[src/rtl/uart_rx_fifo.sv]
// Purpose: small first-word-fall-through FIFO, head entry presented whenever non-empty.
// Latency: a written entry is visible at rd_dat the cycle after the write.
// Backpressure: wr_rdy drops when full unless the head is popped in the same cycle.
module uart_rx_sync_fifo #(
  parameter int W     = 8,
  parameter int DEPTH = 4
) (
  input  logic         clk,
  input  logic         rst_n,
  input  logic         wr_vld,
  input  logic [W-1:0] wr_dat,
  output logic         wr_rdy,
  output logic         rd_vld,
  output logic [W-1:0] rd_dat,
  input  logic         rd_rdy
);
  localparam int AW = $clog2(DEPTH);
  localparam int NW = AW + 1;
  localparam logic [AW:0] FULL_CNT = DEPTH[AW:0];

  logic [W-1:0]  mem [DEPTH];
  logic [AW-1:0] wr_ptr;
  logic [AW-1:0] rd_ptr;
  logic [AW:0]   count;
  logic          do_wr;
  logic          do_rd;

  assign rd_vld = (count != '0);
  assign do_rd  = rd_vld && rd_rdy;
  // A pop frees the slot in the same cycle, so a full FIFO can still take a write.
  assign wr_rdy = (count != FULL_CNT) || do_rd;
  assign do_wr  = wr_vld && wr_rdy;
  // Gate the head with valid so an empty FIFO always presents zero.
  assign rd_dat = rd_vld ? mem[rd_ptr] : '0;

  // Storage array; contents are meaningless until counted as occupied.
  always_ff @(posedge clk) begin
    if (do_wr) mem[wr_ptr] <= wr_dat;
  end

  // Pointers wrap naturally at the power-of-two depth; count tracks occupancy.
  always_ff @(posedge clk or negedge rst_n) begin
    if (!rst_n) begin
      wr_ptr <= '0;
      rd_ptr <= '0;
      count  <= '0;
    end else begin
      if (do_wr) wr_ptr <= wr_ptr + AW'(1);
      if (do_rd) rd_ptr <= rd_ptr + AW'(1);
      case ({do_wr, do_rd})
        2'b10:   count <= count + NW'(1);
        2'b01:   count <= count - NW'(1);
        default: count <= count;
      endcase
    end
  end
endmodule

// Purpose: parametrised UART receiver (sync, 3-sample vote, parity/framing check) into a FWFT FIFO.
// Latency: frame pushed at the last stop-bit decision; rx_valid rises one cycle later.
// Backpressure: rx_ready pops the head; a frame arriving at a full FIFO is dropped and flags rx_overrun.
module uart_rx_fifo #(
  parameter int CLK_FREQ   = 100000000,
  parameter int BAUD_RATE  = 9600,
  parameter int DATA_BITS  = 8,
  parameter int PARITY     = 0,
  parameter int STOP_BITS  = 1,
  parameter int FIFO_DEPTH = 4
) (
  input  logic                 clk,
  input  logic                 rst_n,
  input  logic                 rx_serial,
  input  logic                 rx_en,
  output logic [DATA_BITS-1:0] rx_data,
  output logic                 rx_parity_err,
  output logic                 rx_frame_err,
  output logic                 rx_valid,
  input  logic                 rx_ready,
  output logic                 rx_overrun,
  input  logic                 clr_overrun,
  output logic                 busy
);
  localparam int CPB = CLK_FREQ / BAUD_RATE;
  localparam int H   = CPB / 2;
  localparam int CW  = $clog2(CPB);
  localparam int BW  = 4;
  localparam logic [CW-1:0] C_S0  = CW'(H - 1);
  localparam logic [CW-1:0] C_S1  = CW'(H);
  localparam logic [CW-1:0] C_DEC = CW'(H + 1);
  localparam logic [CW-1:0] C_END = CW'(CPB - 1);
  localparam logic [BW-1:0] LAST_DATA = BW'(DATA_BITS - 1);
  localparam logic [BW-1:0] LAST_STOP = BW'(STOP_BITS - 1);

  typedef enum logic [2:0] {S_IDLE, S_START, S_DATA, S_PARITY, S_STOP} state_t;

  typedef struct packed {
    logic [DATA_BITS-1:0] data;
    logic                 parity_err;
    logic                 frame_err;
  } frame_t;

  state_t               state_q, state_d;
  logic [1:0]           sync_q;
  logic                 s;
  logic [CW-1:0]        cnt;
  logic [BW-1:0]        bit_idx;
  logic                 smp0, smp1, maj;
  logic                 at_s0, at_s1, at_dec, at_end;
  logic [DATA_BITS-1:0] shreg;
  logic                 perr, ferr, armed;
  logic                 push, frame_ferr, fifo_wr_rdy;
  frame_t               push_frame, head_frame;

  assign s      = sync_q[1];
  assign at_s0  = (cnt == C_S0);
  assign at_s1  = (cnt == C_S1);
  assign at_dec = (cnt == C_DEC);
  assign at_end = (cnt == C_END);
  // Third sample is the live line at the decision cycle.
  assign maj    = (smp0 & smp1) | (smp0 & s) | (smp1 & s);
  assign frame_ferr = ferr | ~maj;
  assign push_frame = '{data: shreg, parity_err: perr, frame_err: frame_ferr};
  assign busy   = (state_q != S_IDLE);

  // Two-flop synchroniser, idles high so reset never looks like a start bit.
  always_ff @(posedge clk or negedge rst_n) begin
    if (!rst_n) sync_q <= 2'b11;
    else        sync_q <= {sync_q[0], rx_serial};
  end

  // State register.
  always_ff @(posedge clk or negedge rst_n) begin
    if (!rst_n) state_q <= S_IDLE;
    else        state_q <= state_d;
  end

  // Next-state and push decode; the last stop bit ends the frame at its decision point.
  always_comb begin
    state_d = state_q;
    push    = 1'b0;
    case (state_q)
      S_IDLE:   if (!s && rx_en && armed) state_d = S_START;
      S_START: begin
        if (at_dec && maj) state_d = S_IDLE;
        else if (at_end)   state_d = S_DATA;
      end
      S_DATA:   if (at_end && bit_idx == LAST_DATA) state_d = (PARITY != 0) ? S_PARITY : S_STOP;
      S_PARITY: if (at_end) state_d = S_STOP;
      S_STOP: begin
        if (at_dec && bit_idx == LAST_STOP) begin
          state_d = S_IDLE;
          push    = 1'b1;
        end
      end
      default:  state_d = S_IDLE;
    endcase
  end

  // Bit timing, sampling, shift register, error flags and re-arm tracking.
  always_ff @(posedge clk or negedge rst_n) begin
    if (!rst_n) begin
      cnt     <= '0;
      bit_idx <= '0;
      smp0    <= 1'b1;
      smp1    <= 1'b1;
      shreg   <= '0;
      perr    <= 1'b0;
      ferr    <= 1'b0;
      armed   <= 1'b1;
    end else begin
      if (at_s0) smp0 <= s;
      if (at_s1) smp1 <= s;
      if (state_q == S_IDLE || state_d != state_q || at_end) cnt <= '0;
      else                                                  cnt <= cnt + CW'(1);
      case (state_q)
        S_IDLE: begin
          bit_idx <= '0;
          if (s) armed <= 1'b1;
          if (state_d == S_START) begin
            perr <= 1'b0;
            ferr <= 1'b0;
          end
        end
        S_DATA: begin
          if (at_dec) shreg <= {maj, shreg[DATA_BITS-1:1]};
          if (at_end) bit_idx <= (bit_idx == LAST_DATA) ? '0 : bit_idx + BW'(1);
        end
        S_PARITY: begin
          if (at_dec) perr <= (PARITY == 1) ? ~(^shreg ^ maj) : (^shreg ^ maj);
        end
        S_STOP: begin
          if (at_dec && !maj) ferr <= 1'b1;
          if (at_end) bit_idx <= bit_idx + BW'(1);
          // A framing error (break or stuck-low line) must see idle before the next start.
          if (push) armed <= ~frame_ferr;
        end
        default: ;
      endcase
    end
  end

  // Sticky overrun; a new drop takes priority over a clear in the same cycle.
  always_ff @(posedge clk or negedge rst_n) begin
    if (!rst_n)                    rx_overrun <= 1'b0;
    else if (push && !fifo_wr_rdy) rx_overrun <= 1'b1;
    else if (clr_overrun)          rx_overrun <= 1'b0;
  end

  uart_rx_sync_fifo #(
    .W     ($bits(frame_t)),
    .DEPTH (FIFO_DEPTH)
  ) u_fifo (
    .clk    (clk),
    .rst_n  (rst_n),
    .wr_vld (push),
    .wr_dat (push_frame),
    .wr_rdy (fifo_wr_rdy),
    .rd_vld (rx_valid),
    .rd_dat (head_frame),
    .rd_rdy (rx_ready)
  );

  assign rx_data       = head_frame.data;
  assign rx_parity_err = head_frame.parity_err;
  assign rx_frame_err  = head_frame.frame_err;
endmodule

[config.mk]
export PLATFORM = asap7
export DESIGN_NAME = uart_rx_fifo
export DESIGN_NICKNAME = d
export VERILOG_FILES = /design/src/rtl/uart_rx_fifo.sv
export SDC_FILE = /design/constraint.sdc
export NUM_CORES = 1
export LEC_CHECK = 0
export BUFFER_PORTS_ARGS = -buffer_cell BUFx2_ASAP7_75t_R
export CORE_ASPECT_RATIO = 0.5
export CORE_MARGIN = 1.5
export CORE_UTILIZATION = 55
export CORNER = TC
export DETAILED_ROUTE_END_ITERATION = 12
export GPL_TIMING_DRIVEN = 0
export PLACE_DENSITY_LB_ADDON = 0.15
export RECOVER_POWER = 100
export SYNTH_ARGS = -nofsm -noshare
export SYNTH_HDL_FRONTEND = slang
export SYNTH_SLANG_ARGS = --single-unit
[constraint.sdc]
# times in ps, capacitances in fF
create_clock -name clk -period 890 [get_ports clk]
set_input_delay 44.5 -clock clk [delete_from_list [all_inputs] [get_ports clk]]
set_output_delay 44.5 -clock clk [all_outputs]
set_load 1 [all_outputs]
[asap7_excerpts/config.mk]
# Some lines of asap7/config.mk
# The design's config.mk overrides what is set with ?=.
export DONT_USE_CELLS          = *x1p*_ASAP7* *xp*_ASAP7*
export DONT_USE_CELLS          += SDF* ICG*
export MIN_ROUTING_LAYER       ?= M2
export MIN_CLK_ROUTING_LAYER   ?= M4
export MAX_ROUTING_LAYER       ?= M7
[asap7_excerpts/tech.lef]
# Some lines of asap7/lef/asap7_tech_1x_201209.lef
LAYER M2
  TYPE ROUTING ;
  DIRECTION HORIZONTAL ;
  WIDTH 0.018 ;
  PITCH 0.045 0.036 ;
END M2
LAYER M3
  TYPE ROUTING ;
  DIRECTION VERTICAL ;
  PITCH 0.036 ;
  WIDTH 0.018 ;
END M3
LAYER M4
  TYPE ROUTING ;
  DIRECTION HORIZONTAL ;
  PITCH 0.048 ;
  WIDTH 0.024 ;
END M4
LAYER M5
  TYPE ROUTING ;
  DIRECTION VERTICAL ;
  PITCH 0.048 ;
  WIDTH 0.024 ;
END M5
LAYER M6
  TYPE ROUTING ;
  DIRECTION HORIZONTAL ;
  PITCH 0.064 ;
  WIDTH 0.032 ;
END M6
LAYER M7
  TYPE ROUTING ;
  DIRECTION VERTICAL ;
  PITCH 0.064 ;
  WIDTH 0.032 ;
  TYPE ROUTING ;
  DIRECTION VERTICAL ;
END M7
# Some lines of asap7/lef/asap7sc7p5t_28_R_1x_220121a.lef
SITE asap7sc7p5t
  CLASS CORE ;
  SIZE 0.054 BY 0.270 ;
END asap7sc7p5t
[asap7_excerpts/setRC.tcl]
# Some lines of asap7/setRC.tcl
# Resistance in kohm and capacitance in fF, per um of wire. Final timing uses extracted values instead.
set_layer_rc -layer M2 -resistance 4.62311E-02 -capacitance 1.84542E-01
set_layer_rc -layer M3 -resistance 3.63251E-02 -capacitance 1.53955E-01
set_layer_rc -layer M4 -resistance 2.03083E-02 -capacitance 1.89434E-01
set_layer_rc -layer M5 -resistance 1.93005E-02 -capacitance 1.71593E-01
set_layer_rc -layer M6 -resistance 1.18619E-02 -capacitance 1.76146E-01
set_layer_rc -layer M7 -resistance 1.25311E-02 -capacitance 1.47030E-01
set_wire_rc -signal -resistance 3.23151E-02 -capacitance 1.73323E-01
set_wire_rc -clock -resistance 5.13971E-02 -capacitance 1.44549E-01
[asap7_excerpts/cells.lib]
/* Parts of the Liberty data used for synthesis and timing (excerpt, values as in the source).
   Cells: for some kinds of gate, the type with the most total area after synthesis of the first
   run. Some cells of the worst setup path after layout of the first run are included. Delay tables
   are given for some arcs of that path. Of an arc's conditions, only those that set its delay on
   the path are kept. Units and nominal conditions, the same in each file, are given once. Other
   cells, attributes and tables are omitted. */
/* asap7/lib/NLDM/asap7sc7p5t_AO_RVT_TT_nldm_211120.lib.gz */
library (asap7sc7p5t_AO_RVT_TT_nldm_211120) {
  delay_model : table_lookup;
  capacitive_load_unit (1,ff);
  leakage_power_unit : "1pW";
  time_unit : "1ps";
  voltage_unit : "1V";
  nom_temperature : 25;
  nom_voltage : 0.7;
  operating_conditions (PVT_0P7V_25C) {
    process : 1;
    temperature : 25;
    voltage : 0.7;
  }
  cell (AOI21x1_ASAP7_75t_R) {
    area : 0.11664;
    leakage_power () {
      value : 126.959;
    }
    pin (Y) {
      direction : output;
      function : "(!A1 * !B) + (!A2 * !B)";
    }
    pin (A1) {
      direction : input;
      capacitance : 1.11252;
    }
    pin (A2) {
      direction : input;
      capacitance : 0.963289;
    }
    pin (B) {
      direction : input;
      capacitance : 1.13437;
    }
  }
}
/* asap7/lib/NLDM/asap7sc7p5t_SEQ_RVT_TT_nldm_220123.lib */
library (asap7sc7p5t_SEQ_RVT_TT_nldm_220123) {
  cell (DFFASRHQNx1_ASAP7_75t_R) {
    area : 0.37908;
    leakage_power () {
      value : 288.555;
    }
    pin (QN) {
      direction : output;
      function : "IQN";
    }
    pin (CLK) {
      direction : input;
      capacitance : 0.462899;
    }
    pin (D) {
      direction : input;
      capacitance : 0.561679;
    }
    pin (RESETN) {
      direction : input;
      capacitance : 0.73979;
    }
    pin (SETN) {
      direction : input;
      capacitance : 1.07945;
    }
    ff (IQN,IQNN) {
      clear : "!SETN";
      clocked_on : "CLK";
      next_state : "!D";
      preset : "!RESETN";
    }
  }
}
/* asap7/lib/NLDM/asap7sc7p5t_SIMPLE_RVT_TT_nldm_211120.lib.gz */
library (asap7sc7p5t_SIMPLE_RVT_TT_nldm_211120) {
  lu_table_template (delay_template_7x7_x1) {
    variable_1 : input_net_transition;
    variable_2 : total_output_net_capacitance;
  }
  cell (AND2x2_ASAP7_75t_R) {
    area : 0.08748;
    leakage_power () {
      value : 149.786;
    }
    pin (Y) {
      direction : output;
      function : "(A * B)";
    }
    pin (A) {
      direction : input;
      capacitance : 0.483326;
    }
    pin (B) {
      direction : input;
      capacitance : 0.526322;
    }
  }
  cell (AND3x2_ASAP7_75t_R) {
    area : 0.10206;
    pin (Y) {
      direction : output;
      function : "(A * B * C)";
      timing () {
        related_pin : "C";
        timing_sense : positive_unate;
        timing_type : combinational;
        cell_rise (delay_template_7x7_x1) {
          index_1 ("5, 10, 20, 40, 80, 160, 320");
          index_2 ("1.44, 2.88, 5.76, 11.52, 23.04, 46.08, 92.16");
          values ( \
            "28.4728, 32.6831, 39.7317, 52.047, 75.2912, 121.055, 212.298", \
            "29.4697, 33.7003, 40.7189, 53.0477, 76.2964, 122.062, 213.306", \
            "31.2282, 35.4503, 42.4822, 54.8021, 78.0484, 123.815, 215.06", \
            "34.4081, 38.6783, 45.7225, 58.0722, 81.328, 127.091, 218.334", \
            "39.4322, 43.8043, 50.9881, 63.4838, 86.8815, 132.658, 223.892", \
            "46.8616, 51.4151, 58.7576, 71.4573, 94.9585, 140.929, 232.218", \
            "57.3163, 62.2785, 70.1061, 83.1263, 106.639, 152.69, 244.015" \
          );
        }
      }
    }
    pin (A) {
      direction : input;
      capacitance : 0.590458;
    }
    pin (B) {
      direction : input;
      capacitance : 0.550805;
    }
    pin (C) {
      direction : input;
      capacitance : 0.584114;
    }
  }
  cell (OR4x1_ASAP7_75t_R) {
    area : 0.10206;
    pin (Y) {
      direction : output;
      function : "(A) + (B) + (C) + (D)";
      timing () {
        related_pin : "D";
        timing_sense : positive_unate;
        timing_type : combinational;
        cell_fall (delay_template_7x7_x1) {
          index_1 ("5, 10, 20, 40, 80, 160, 320");
          index_2 ("0.72, 1.44, 2.88, 5.76, 11.52, 23.04, 46.08");
          values ( \
            "36.674, 40.7448, 47.3437, 58.3922, 78.1093, 115.792, 190.54", \
            "37.6846, 41.7428, 48.3407, 59.393, 79.099, 116.809, 191.546", \
            "39.549, 43.6281, 50.2253, 61.2706, 80.98, 118.685, 193.412", \
            "42.9612, 47.0284, 53.5922, 64.6341, 84.3385, 122.039, 196.768", \
            "47.8582, 52.0525, 58.8766, 70.0989, 89.9795, 127.712, 202.461", \
            "54.7942, 59.236, 66.3184, 77.8726, 98.0583, 136.125, 210.858", \
            "65.7483, 70.5089, 78.165, 90.1969, 110.737, 148.931, 224.166" \
          );
        }
      }
    }
    pin (A) {
      direction : input;
      capacitance : 0.596175;
    }
    pin (B) {
      direction : input;
      capacitance : 0.551855;
    }
    pin (C) {
      direction : input;
      capacitance : 0.547777;
    }
    pin (D) {
      direction : input;
      capacitance : 0.567232;
    }
  }
  cell (XOR2x2_ASAP7_75t_R) {
    area : 0.16038;
    pin (Y) {
      direction : output;
      function : "(A * !B) + (!A * B)";
      timing () {
        related_pin : "B";
        timing_sense : negative_unate;
        timing_type : combinational;
        when : "A";
        cell_rise (delay_template_7x7_x1) {
          index_1 ("5, 10, 20, 40, 80, 160, 320");
          index_2 ("1.44, 2.88, 5.76, 11.52, 23.04, 46.08, 92.16");
          values ( \
            "32.5345, 36.3248, 42.84, 54.7157, 77.7193, 123.356, 214.509", \
            "34.2749, 38.0655, 44.5554, 56.4433, 79.4343, 125.095, 216.234", \
            "37.7394, 41.5295, 48.0387, 59.902, 82.9035, 128.555, 219.702", \
            "43.6157, 47.4716, 53.9766, 65.8144, 88.7999, 134.452, 225.6", \
            "52.0016, 55.7896, 62.2897, 74.1808, 97.1982, 142.854, 233.986", \
            "63.9462, 67.7605, 74.2719, 86.1931, 109.219, 154.952, 246.014", \
            "81.2097, 85.0174, 91.5746, 103.507, 126.559, 172.199, 263.328" \
          );
        }
      }
    }
    pin (A) {
      direction : input;
      capacitance : 0.920837;
    }
    pin (B) {
      direction : input;
      capacitance : 0.972031;
    }
  }
}
### Use of the excerpt's cells after synthesis of the first run

Cells by type:

| cell type | number | area (um^2) |
|---|---|---|
| DFFASRHQNx1 | 44 | 16.680 |
| AOI21x1 | 46 | 5.365 |
| AND2x2 | 51 | 4.461 |
| OR4x1 | 11 | 1.123 |
| XOR2x2 | 6 | 0.962 |
| AND3x2 | 1 | 0.102 |
| other types (25) | 295 | 34.278 |
| all cells | 454 | 62.971 |

### Worst setup path after layout of the first run, arc by arc

With extracted wires. A load is pins plus wire; the timer also models wire resistance, so a delay can differ from the table's value at that load.

| start of the path | value |
|---|---|
| path kind | register to register |
| clock arrival at the launching flip-flop | 64.3 ps |

Arc by arc:

| cell type | arc | transitions | wire delay to the input (ps) | input slew (ps) | fanout | load (fF) | arc delay (ps) |
|---|---|---|---|---|---|---|---|
| DFFASRHQNx1 | CLK->QN | rise->fall | 0.0 | 26.3 | 6 | 4.32 | 80.6 |
| OR4x1 | D->Y | fall->fall | 0.4 | 49.6 | 6 | 5.11 | 63.1 |
| OR5x1 | E->Y | fall->fall | 0.6 | 45.9 | 4 | 3.53 | 66.8 |
| OR3x1 | C->Y | fall->fall | 0.1 | 37.4 | 5 | 3.88 | 47.4 |
| OR4x1 | D->Y | fall->fall | 0.2 | 34.6 | 1 | 1.10 | 44.1 |
| XOR2x2 | B->Y | fall->rise | 0.1 | 17.3 | 1 | 0.66 | 34.7 |
| AND3x2 | C->Y | rise->rise | 0.0 | 9.6 | 1 | 0.61 | 26.9 |

| end of the path | value |
|---|---|
| data arrival time | 429.7 ps |
| required time | 936.2 ps |
| slack | 506.5 ps |

==> impl_metrics.tcl, run 1 <==
set metrics [dict create \
    outcome "finished, final reports clean" \
    synth_xor_area_share_pct 5.09 \
    arrival_ps 430 \
    cts_setup_buffers 0 \
    die_height_um 10.6 \
    period_share_pct 43.1 \
    synthDistinctLibCells 31 \
    synth-simple-area-share_pct 23.3 \
    hold_depth 3 \
    synthArstFlopShare_pct 52.4 \
    gp_congestion 0.538 \
    cts_tree "done" \
    detail-route-antenna-nets 0 \
    ys_top_cells_by_area "DFFASRHQNx1, DFFHQNx1, AOI21x1" \
    drtIter0Drc 125 \
    start_kind "register" \
    crit_fanout 6 \
    hold_viol 0 \
    cp_cell_sequence "OR4x1 -> OR5x1 -> OR3x1 -> OR4x1 -> XOR2x2 -> AND3x2" \
    clockPowerShare_pct 28.6 \
    whs_ps 3.89 \
    max-slew-margin-rel_pct 34.1 \
    cts.path.max_buffers 2 \
    rrSetupSlack_ps 507 \
    cts.reportedPaths.clkPinSlew_ps 26 \
    reg2reg_depth 6 \
    drc 0 \
    syn-cell-area_um2 63.0 \
    cts_sinks 84 \
    p_seq_share_pct 37.3 \
    fin_cells 587 \
    dominantRegCellSynth "DFFASRHQNx1" \
    worstPathRequired_ps 936 \
    p_per_area_nw_per_um2 4250 \
    switching_share_pct 31.9 \
    finalSetupTns_ps 0 \
    dieArea_um2 192 \
    tightest_slew_ps 211 \
    p_int_mw 0.203 \
    grt_max_degree 45 \
    synth_common_cells "AND2x2, INVx1, AOI21x1" \
    setup_ws_ps 507 \
    crit_top_cell "OR4x1" \
    wl_per_cell_um 1.80 \
    io_buffers 18 \
    drv_cap 0 \
    fin_skew_ps 4.61 \
    cts_root_buffer "BUFx4" \
    synth_area_per_cell_um2 0.139 \
    overflow 0 \
    clock_latency_ps 64 \
    slew_viol_final 0 \
    yosysMostFrequentCell "AND2x2" \
    drt_wl_total_mm 1.06 \
    grt_pass1_vias 3772 \
    drt_pass1_iterations 3 \
    synth_compound_area_share_pct 19.4 \
    slowest_delay_ps 81 \
    rows 27 \
    grt_first_pass_wirelength_mm 1.77 \
    min_to "rx_overrun$_DFFE_PN0P_" \
    ys_ff_latch 84 \
    endpoint_kind "register" \
    dpl.hpwl_um 735 \
    io_pins 19 \
    fin_nets 534 \
    rsz0062_at_grt "false" \
    finalPower_mw 0.298 \
    ys_seq_area_share_pct 45.0 \
    max_clock_freq_mhz 2610 \
    pre_cts_ws_ps 514 \
    drive_gt1_share_pct 34.9 \
    r2r-end "cnt[13]$_DFF_PN0_" \
    cpLargestDelayFamily "simple AND/OR/NAND/NOR gates" \
    die_w_um 18.1 \
    p_sw_mw 0.0951 \
    dp_cells 569 \
    synth_top_area_cell "DFFASRHQNx1" \
    grtUsageTotal_pct 7.13 \
    synthCells 454 \
    num_vias 4082 \
    crit_buf_inv 0 \
    r2r_start "cnt[0]$_DFF_PN0_" \
    n_antenna_cell 0 \
    leakage_nw 60.7 \
    start_util_pct 57.1 \
    critPathKind "register to register" \
    fin_crit_ps 383 \
    synthAdderAreaFrac_pct 0.208 \
    synth_comb_area_leader "simple AND/OR/NAND/NOR gates" \
    yosysWarnings 1 \
    coreArea_um2 110 \
    cts_max_level 3 \
    setup_viol 0 \
    crit_path_top_delay_cell "DFFASRHQNx1" \
    synth_top_area_share_pct 26.5 \
    peakVddDrop_mv 1.42 \
    syn2layout_area_growth_pct 11.4 \
    combPwrFrac_pct 34.1 \
    min_path_type "input port to register" \
    cts_buffers 9 \
    vias_per_cell 6.95 \
    min-delay-start "clr_overrun" \
]
[power groups by stage]
| stage | registers, mW | logic [mW] | clock network, mW |
|---|---|---|---|
| after floorplan | 0.114 | 0.0790 | 0 |
| after global placement | 0.115 | 0.102 | 0 |
| after detailed placement | 0.115 | 0.102 | 0 |
| after CTS | 0.111 | 0.102 | 0.0859 |
| after global routing | 0.112 | 0.107 | 0.0888 |
| final | 0.111 | 0.101 | 0.0852 |
[worst register-to-register path, stage by stage, from the launching register on]
cell         delay, ps
DFFASRHQNx1         81
OR4x1               64
OR5x1               67
OR3x1               48
OR4x1               44
XOR2x2              35
AND3x2              27
[cells in the final DEF (no fill, tap or decap), types with 3 or more instances in the layout]
master,Yosys,layout
OA21x2,21,21
BUFx2,30,51
XNOR2x2,14,14
XOR2x2,6,6
OR4x1,11,11
DFFHQNx1,40,40
BUFx4,0,9
AND2x2,51,51
OR2x2,6,6
OA211x2,20,20
AND3x1,11,11
AND4x1,7,7
TIEHIx1,1,44
OAI21x1,3,3
INVx1,49,49
OR5x1,6,6
DFFASRHQNx1,44,44
AOI21x1,46,46
NAND2x1,40,40
OR3x1,13,13
NOR2x1,10,10
AO21x1,12,12
[sequential cells by signal (all words and copies together), names as in the netlist]
signal / flops
bit_idx: 4
ferr: 1
smp1: 1
u_fifo.wr_ptr: 2
u_fifo.mem: 40
shreg: 8
cnt: 14
u_fifo.rd_ptr: 2
state_q: 3
perr: 1
rx_overrun: 1
smp0: 1
sync_q: 2
u_fifo.count: 3
armed: 1
[cell type report]
cell class              instances  area, um2
tie cells                      44       1.92
fillers                       613       40.1
clock inverters                 3      0.262
inverters                      49       2.14
multi-input cells             290       30.3
repair buffers                 20       1.46
flip-flops and latches         84       28.3
clock buffers                  13       1.98
well taps                      54       1.57
plain buffers                  30       2.19
[worst max path at each step]
stage                                start                end  slack, ps  cells after the start
final                     cnt[0]$_DFF_PN0_  cnt[13]$_DFF_PN0_        507                      6
after floorplan           cnt[0]$_DFF_PN0_  cnt[13]$_DFF_PN0_        531                      6
after global placement    cnt[0]$_DFF_PN0_  cnt[13]$_DFF_PN0_        516                      6
after global routing      cnt[0]$_DFF_PN0_  cnt[13]$_DFF_PN0_        500                      6
after CTS                 cnt[0]$_DFF_PN0_  cnt[13]$_DFF_PN0_        509                      6
after detailed placement  cnt[0]$_DFF_PN0_  cnt[13]$_DFF_PN0_        514                      6
[through the flow]
stage	cell area (um2)	util (%)
after CTS	70.1	63.6
after global routing	70.1	63.6
after detailed placement	67.7	61.5
final	70.1	63.6
after floorplan	64.9	-
after global placement	67.7	61.5
[metal layers]
| layer | vias to the layer above | routed length (um) | track usage, % |
|---|---|---|---|
| M3 | 149 | 521 | 14.0 |
| M7 | - | 0 | 0 |
| M5 | 0 | 13 | 1.32 |
| M4 | 18 | 65 | 2.05 |
| M6 | 0 | 0 | 0 |
| M1 | 1613 | - | - |
| M2 | 2302 | 456 | 17.3 |
[what timing repair did]
| action | 4_1_cts | 5_1_grt |
|---|---|---|
| hold endpoints to repair | 1 | 0 |
| setup endpoints to repair | 0 | 0 |
| hold buffers | 2 | 0 |
| resized for setup | 0 | 0 |
[cell families (layout without fill, tap and decap cells)]
logic type | count (synthesis) | count (layout)
and+or+nand+nor | 160 | 160
other | 1 | 44
DFF | 84 | 84
AOI/OAI and AO/OA | 109 | 109
buffers and inverters | 79 | 115
adders and majority gates | 1 | 1
xor gates and xnor gates | 20 | 20
No activity file was read; power rests on OpenSTA's default activity.
==> run 2, diff against run 1 <==
Clock period 890 ps to 390 ps, I/O delays scaled along.
==> run 2 against run 1 <==
Against the previous run:
- non-clock buffer count grew 5
- routed wire length grew 0.28%
- critical endpoint unchanged
- maximum frequency grew 2.0%
- sequential power grew 130%
- total power grew 130%
- cell area grew 0.54%
- via count grew 0.88%
- count of clock-buffer cells in the layout is the same
- register-to-register slack lost 490 ps
- worst hold slack lost 0.29 ps
- first-iteration DRC count shrank 1.6%
==> impl_metrics.tcl, run 2 (same netlist as run 1, synthesis figures left out) <==
set metrics [dict create \
    cpLargestDelayFamily "simple AND/OR/NAND/NOR gates" \
    crit_path_top_delay_cell "DFFASRHQNx1" \
    wl_m3_um 524 \
    dpl.hpwl_um 735 \
    fin_skew_ps 4.40 \
    wl_m4_um 72 \
    clock_latency_ps 64 \
    die_w_um 18.1 \
    ctsResizeCount 0 \
    num_vias 4118 \
    fin_crit_ps 376 \
    postLayoutCoreUtil_pct 64.0 \
    arrival_ps 423 \
    n_antenna_cell 0 \
    grtUsageTotal_pct 7.15 \
    n_fill_cell 616 \
    io_buffers 18 \
    fin_nets 539 \
    drt_pass1_iterations 2 \
    min_path_type "input port to asynchronous set/reset pin" \
    finalSetupTns_ps 0 \
    drt_wl_total_mm 1.06 \
    cp_cell_sequence "OR4x1 -> OR5x1 -> OR3x1 -> OR4x1 -> XOR2x2 -> AND3x2" \
    cts_buffers 9 \
    slowest_delay_ps 76 \
    cts.reportedPaths.clkPinSlew_ps 26 \
    tightest_slew_ps 212 \
    max-slew-margin-rel_pct 33.7 \
    drc 0 \
    crit_buf_inv 0 \
    hold_viol 0 \
    grt_first_pass_wirelength_mm 1.78 \
    syn2layout_area_growth_pct 12.0 \
    vias_per_cell 6.96 \
    largest_reg_flops 40 \
    rsz0062_at_grt "false" \
    crit_top_cell "OR4x1" \
    slew_viol_final 0 \
    leakage_nw 61.1 \
    layout_common_cells "BUFx2, AND2x2, INVx1" \
    period_share_pct 96.4 \
    cts_root_buffer "BUFx4" \
    cts_tree "done" \
    drv_cap 0 \
    p_per_area_nw_per_um2 9670 \
    endpoint_kind "register" \
    die_height_um 10.6 \
    critPathKind "register to register" \
    rows 27 \
    dieArea_um2 192 \
    grt_pass1_vias 3795 \
    regMostFlops "u_fifo.mem" \
    grt_max_degree 45 \
    coreArea_um2 110 \
    overflow 0 \
    setup_viol 0 \
    detail-route-antenna-nets 0 \
    layout_commonest_cell "BUFx2" \
    cts_sinks 84 \
    drive_gt1_share_pct 35.5 \
    wl_m2_um 450 \
    max_clock_freq_mhz 2660 \
    gp_congestion 0.538 \
    wl_per_cell_um 1.79 \
    worstPathRequired_ps 436 \
    cts.path.max_buffers 2 \
    io_pins 19 \
    crit_fanout 6 \
    start_kind "register" \
    reg.largest.list "u_fifo.mem: 40 flops, cnt: 14 flops, shreg: 8 flops" \
    start_util_pct 57.1 \
    peakVddDrop_mv 3.23 \
    finalPower_mw 0.682 \
    drtIter0Drc 123 \
    cts_max_level 3 \
    outcome "finished, final reports clean" \
]
[run 2: routing by layer]
| layer | GRT usage [%] | vias up | part of all wire (%) |
|---|---|---|---|
| M6 | 0 | 0 | 0 |
| M4 | 2.09 | 17 | 6.8 |
| M7 | 0 | - | 0 |
| M1 | - | 1623 | - |
| M3 | 14.0 | 166 | 49 |
| M2 | 17.3 | 2312 | 42 |
| M5 | 1.28 | 0 | 1.1 |
[run 2: final timing paths]
| path | from | to | slack, ps | cells past startpoint |
|---|---|---|---|---|
| min | rst_n | bit_idx[1]$_DFFE_PN0P_ | 4 | 2 |
| min in group clk | rx_serial | sync_q[0]$_DFF_PN1_ | 4 | 4 |
| max reg2reg | cnt[0]$_DFF_PN0_ | cnt[13]$_DFF_PN0_ | 14 | 6 |
| max in group asynchronous | rst_n | smp1$_DFFE_PN1P_ | 302 | 2 |
| max | cnt[0]$_DFF_PN0_ | cnt[13]$_DFF_PN0_ | 14 | 6 |
| min reg2reg | sync_q[0]$_DFF_PN1_ | sync_q[1]$_DFF_PN1_ | 46 | 1 |
[run 2: per-stage QoR]
step	hold slack [ps]	worst slack (ps)	area [um2]	instances
floorplan	-7.17	30.9	64.9	497
global placement	24.9	15.6	67.7	569
detailed placement	25.0	14.3	67.7	569
CTS	1.22	9.38	70.4	591
global route	1.01	5.48	70.5	592
finish	3.60	13.9	70.5	592
[run 2: cell type report]
class,count,area (um2),area share [%]
multi-input cells,290,30.3,42.9
tie cells,44,1.92,2.73
repair buffers,25,1.84,2.61
clock buffers,13,1.98,2.81
flip-flops and latches,84,28.3,40.2
inverters,49,2.14,3.04
plain buffers,30,2.19,3.10
clock inverters,3,0.262,0.372
well taps,54,1.57,2.23
[run 2: power breakdown]
group | internal, mW | total [mW] | switching (mW)
clock network | 0.103 | 0.194 | 0.0906
logic | 0.126 | 0.235 | 0.109
registers | 0.235 | 0.253 | 0.0176
total | 0.465 | 0.682 | 0.217
[run 2: repair_timing]
item,in CTS,in global routing
endpoints found under the setup margin,0,1
hold buffers,6,0
hold endpoints to repair,41,0
setup buffers,0,1
[run 2: worst reg2reg max path: stages, from the launching register on]
cell,delay [ps]
DFFASRHQNx1,76
OR4x1,62
OR5x1,67
OR3x1,47
OR4x1,44
XOR2x2,35
AND3x2,27
==> run 3, diff against run 2 <==
Settings changed: REMOVE_ABC_BUFFERS set to 1, SYNTH_HIERARCHICAL set to 1, SYNTH_MINIMUM_KEEP_SIZE set to 0.
==> run 3 against run 2 <==
Against the previous run:
- first-iteration DRC count decreased by 35%
- worst hold slack worse by 1.4 ps
- flip-flop and latch count unchanged
- critical path type unchanged
- critical endpoint is now u_fifo/mem[1][2]$_DFFE_PP_
- largest power group unchanged
==> impl_metrics.tcl, run 3 <==
set metrics [dict create \
    overflow 0 \
    cpLargestDelayFamily "simple AND/OR/NAND/NOR gates" \
    yosysWarnings 33 \
    cts_buffers 9 \
    period_share_pct 96.9 \
    drc 0 \
    layout_commonest_cell "NAND2x1" \
    crit_fanout 7 \
    syn2layout_area_growth_pct 7.77 \
    dominantRegCellSynth "DFFASRHQNx1" \
    rsz0062_at_grt "false" \
    coreArea_um2 118 \
    crit_buf_inv 3 \
    die_height_um 10.8 \
    synth_top_area_share_pct 24.7 \
    cts_sinks 84 \
    endpoint_kind "register" \
    drtIter0Drc 80 \
    wl_m4_um 74 \
    synth_area_per_cell_um2 0.139 \
    leakage_nw 67.0 \
    slew_viol_final 0 \
    fin_crit_ps 378 \
    postLayoutCoreUtil_pct 61.6 \
    wl_per_cell_um 1.81 \
    ys_top_cells_by_area "DFFASRHQNx1, DFFHQNx1, OA21x2" \
    rows 28 \
    outcome "finished, final reports clean" \
    fin_skew_ps 4.72 \
    grt_max_degree 45 \
    clock_latency_ps 66 \
    detail-route-antenna-nets 0 \
    ys_ff_latch 84 \
    largest_reg_flops 40 \
    cts.reportedPaths.clkPinSlew_ps 27 \
    hold_viol 0 \
    num_vias 4338 \
    layout_common_cells "NAND2x1, OA21x2, INVx1" \
    n_fill_cell 654 \
    finalPower_mw 0.488 \
    reg.largest.list "u_fifo/mem: 40 flops, cnt: 14 flops, shreg: 8 flops" \
    crit_top_cell "AND3x2" \
    min_path_type "input port to asynchronous set/reset pin" \
    synth_common_cells "NAND2x1, OA21x2, INVx1" \
    dieArea_um2 202 \
    synthCells 486 \
    grt_first_pass_wirelength_mm 1.80 \
    start_kind "register" \
    tightest_slew_ps 215 \
    die_w_um 18.7 \
    dpl.hpwl_um 729 \
    synth_top_area_cell "DFFASRHQNx1" \
    p_per_area_nw_per_um2 6720 \
    ys_seq_area_share_pct 42.1 \
    grt_pass1_vias 3902 \
    critPathKind "register to register" \
    peakVddDrop_mv 2.96 \
    start_util_pct 57.1 \
    cp_cell_sequence "NOR2x1 -> AND3x2 -> AND4x1 -> AND3x2 -> INVx1 -> AOI211x1 -> BUFx4 -> BUFx6f -> AND3x1 -> AO21x2" \
    worstPathRequired_ps 445 \
    synthDistinctLibCells 45 \
    io_buffers 18 \
    drive_gt1_share_pct 35.5 \
    wl_m3_um 535 \
    drv_cap 0 \
    io_pins 19 \
    synthArstFlopShare_pct 52.4 \
    drt_pass1_iterations 4 \
    crit_path_top_delay_cell "DFFASRHQNx1" \
    fin_nets 551 \
    syn-cell-area_um2 67.4 \
    cts_max_level 3 \
    grtUsageTotal_pct 6.86 \
    gp_congestion 0.527 \
    wl_m2_um 471 \
    pre_cts_ws_ps -62.5 \
    slowest_delay_ps 87 \
    setup_ws_ps 12.2 \
    drt_wl_total_mm 1.10 \
    finalSetupTns_ps 0 \
    yosysMostFrequentCell "NAND2x1" \
    cts_tree "done" \
    arrival_ps 433 \
    vias_per_cell 7.16 \
    max_clock_freq_mhz 2650 \
    max-slew-margin-rel_pct 32.9 \
    dp_cells 573 \
    regMostFlops "u_fifo/mem" \
    cts.path.max_buffers 2 \
    n_antenna_cell 0 \
    cts_root_buffer "BUFx4" \
    setup_viol 0 \
    fin_cells 606 \
]
==> run 3: cell count changes after synthesis, sizes merged, moves of 3 or more <==
cell   delta
AOI21    -40
XOR2      -3
AND3      +9
AND5      +4
AO21      +6
NAND2    +36
AND2     -48
INV       +8
OAI21     +6
OA21     +46
AND4      -3
OR4       -5
XNOR2     +3
OA211     +5
==> run 3: cells by family after synthesis <==
| logic type | count (synthesis) | synth area share [%] |
|---|---|---|
| and+or+nand+nor | 158 | 22.9 |
| AOI/OAI and AO/OA | 134 | 21.8 |
| buffers and inverters | 88 | 8.31 |
| DFF | 84 | 42.1 |
| xor gates and xnor gates | 20 | 4.82 |
| other | 2 | 0.130 |
==> run 3: report_power, final <==
group	internal, mW	switching [mW]
Combinational	0.0280	0.0323
Sequential	0.216	0.0147
Clock	0.102	0.0958
==> run 3: layout make-up <==
cell class	count	area [um2]	share of cell area, %
clock inverter	4	0.423	0.582
timing repair buffer	37	3.02	4.15
tie	44	1.92	2.65
multi-input combinational	312	32.9	45.3
inverter	57	2.51	3.45
clock buffer	12	1.87	2.57
sequential	84	28.3	39.0
tap	56	1.63	2.25
==> run 3: per-layer routing <==
layer,up-vias,share of wire (%),global-route usage (%)
M1,1702,-,-
M2,2448,43,16.0
M3,170,49,13.9
M4,18,6.8,2.20
M5,0,1.3,1.12
M6,0,0,0
M7,-,0,0
==> run 3: path summary, 6_finish.rpt <==
check / start / endpoint / slack, ps / depth (start not counted)
max in group asynchronous: rst_n / sync_q[0]$_DFF_PN1_ / 292 / 2
min in group clk: rx_ready / u_fifo/rd_ptr[0]$_DFFE_PN0P_ / 5 / 4
worst max register to register: cnt[6]$_DFF_PN0_ / u_fifo/mem[1][2]$_DFFE_PP_ / 12 / 10
worst min register to register: sync_q[0]$_DFF_PN1_ / sync_q[1]$_DFF_PN1_ / 46 / 1
worst min-delay path: rst_n / shreg[0]$_DFFE_PN0P_ / 2 / 2
worst max-delay path: cnt[6]$_DFF_PN0_ / u_fifo/mem[1][2]$_DFFE_PP_ / 12 / 10
==> run 3: through the flow <==
step | instance area (um2) | hold slack [ps]
after floorplan | 66.1 | -7.17
after global placement | 69.1 | 24.9
after detailed placement | 69.4 | 25.1
after CTS | 73.1 | 1.29
after global routing | 72.6 | 3.98
final | 72.6 | 2.15
==> run 3: timing repair <==
item	CTS	global route
hold buffers	9	1
setup buffers	7	0
gates resized for setup	2	0
setup endpoints to repair	32	0
hold endpoints to repair	43	1
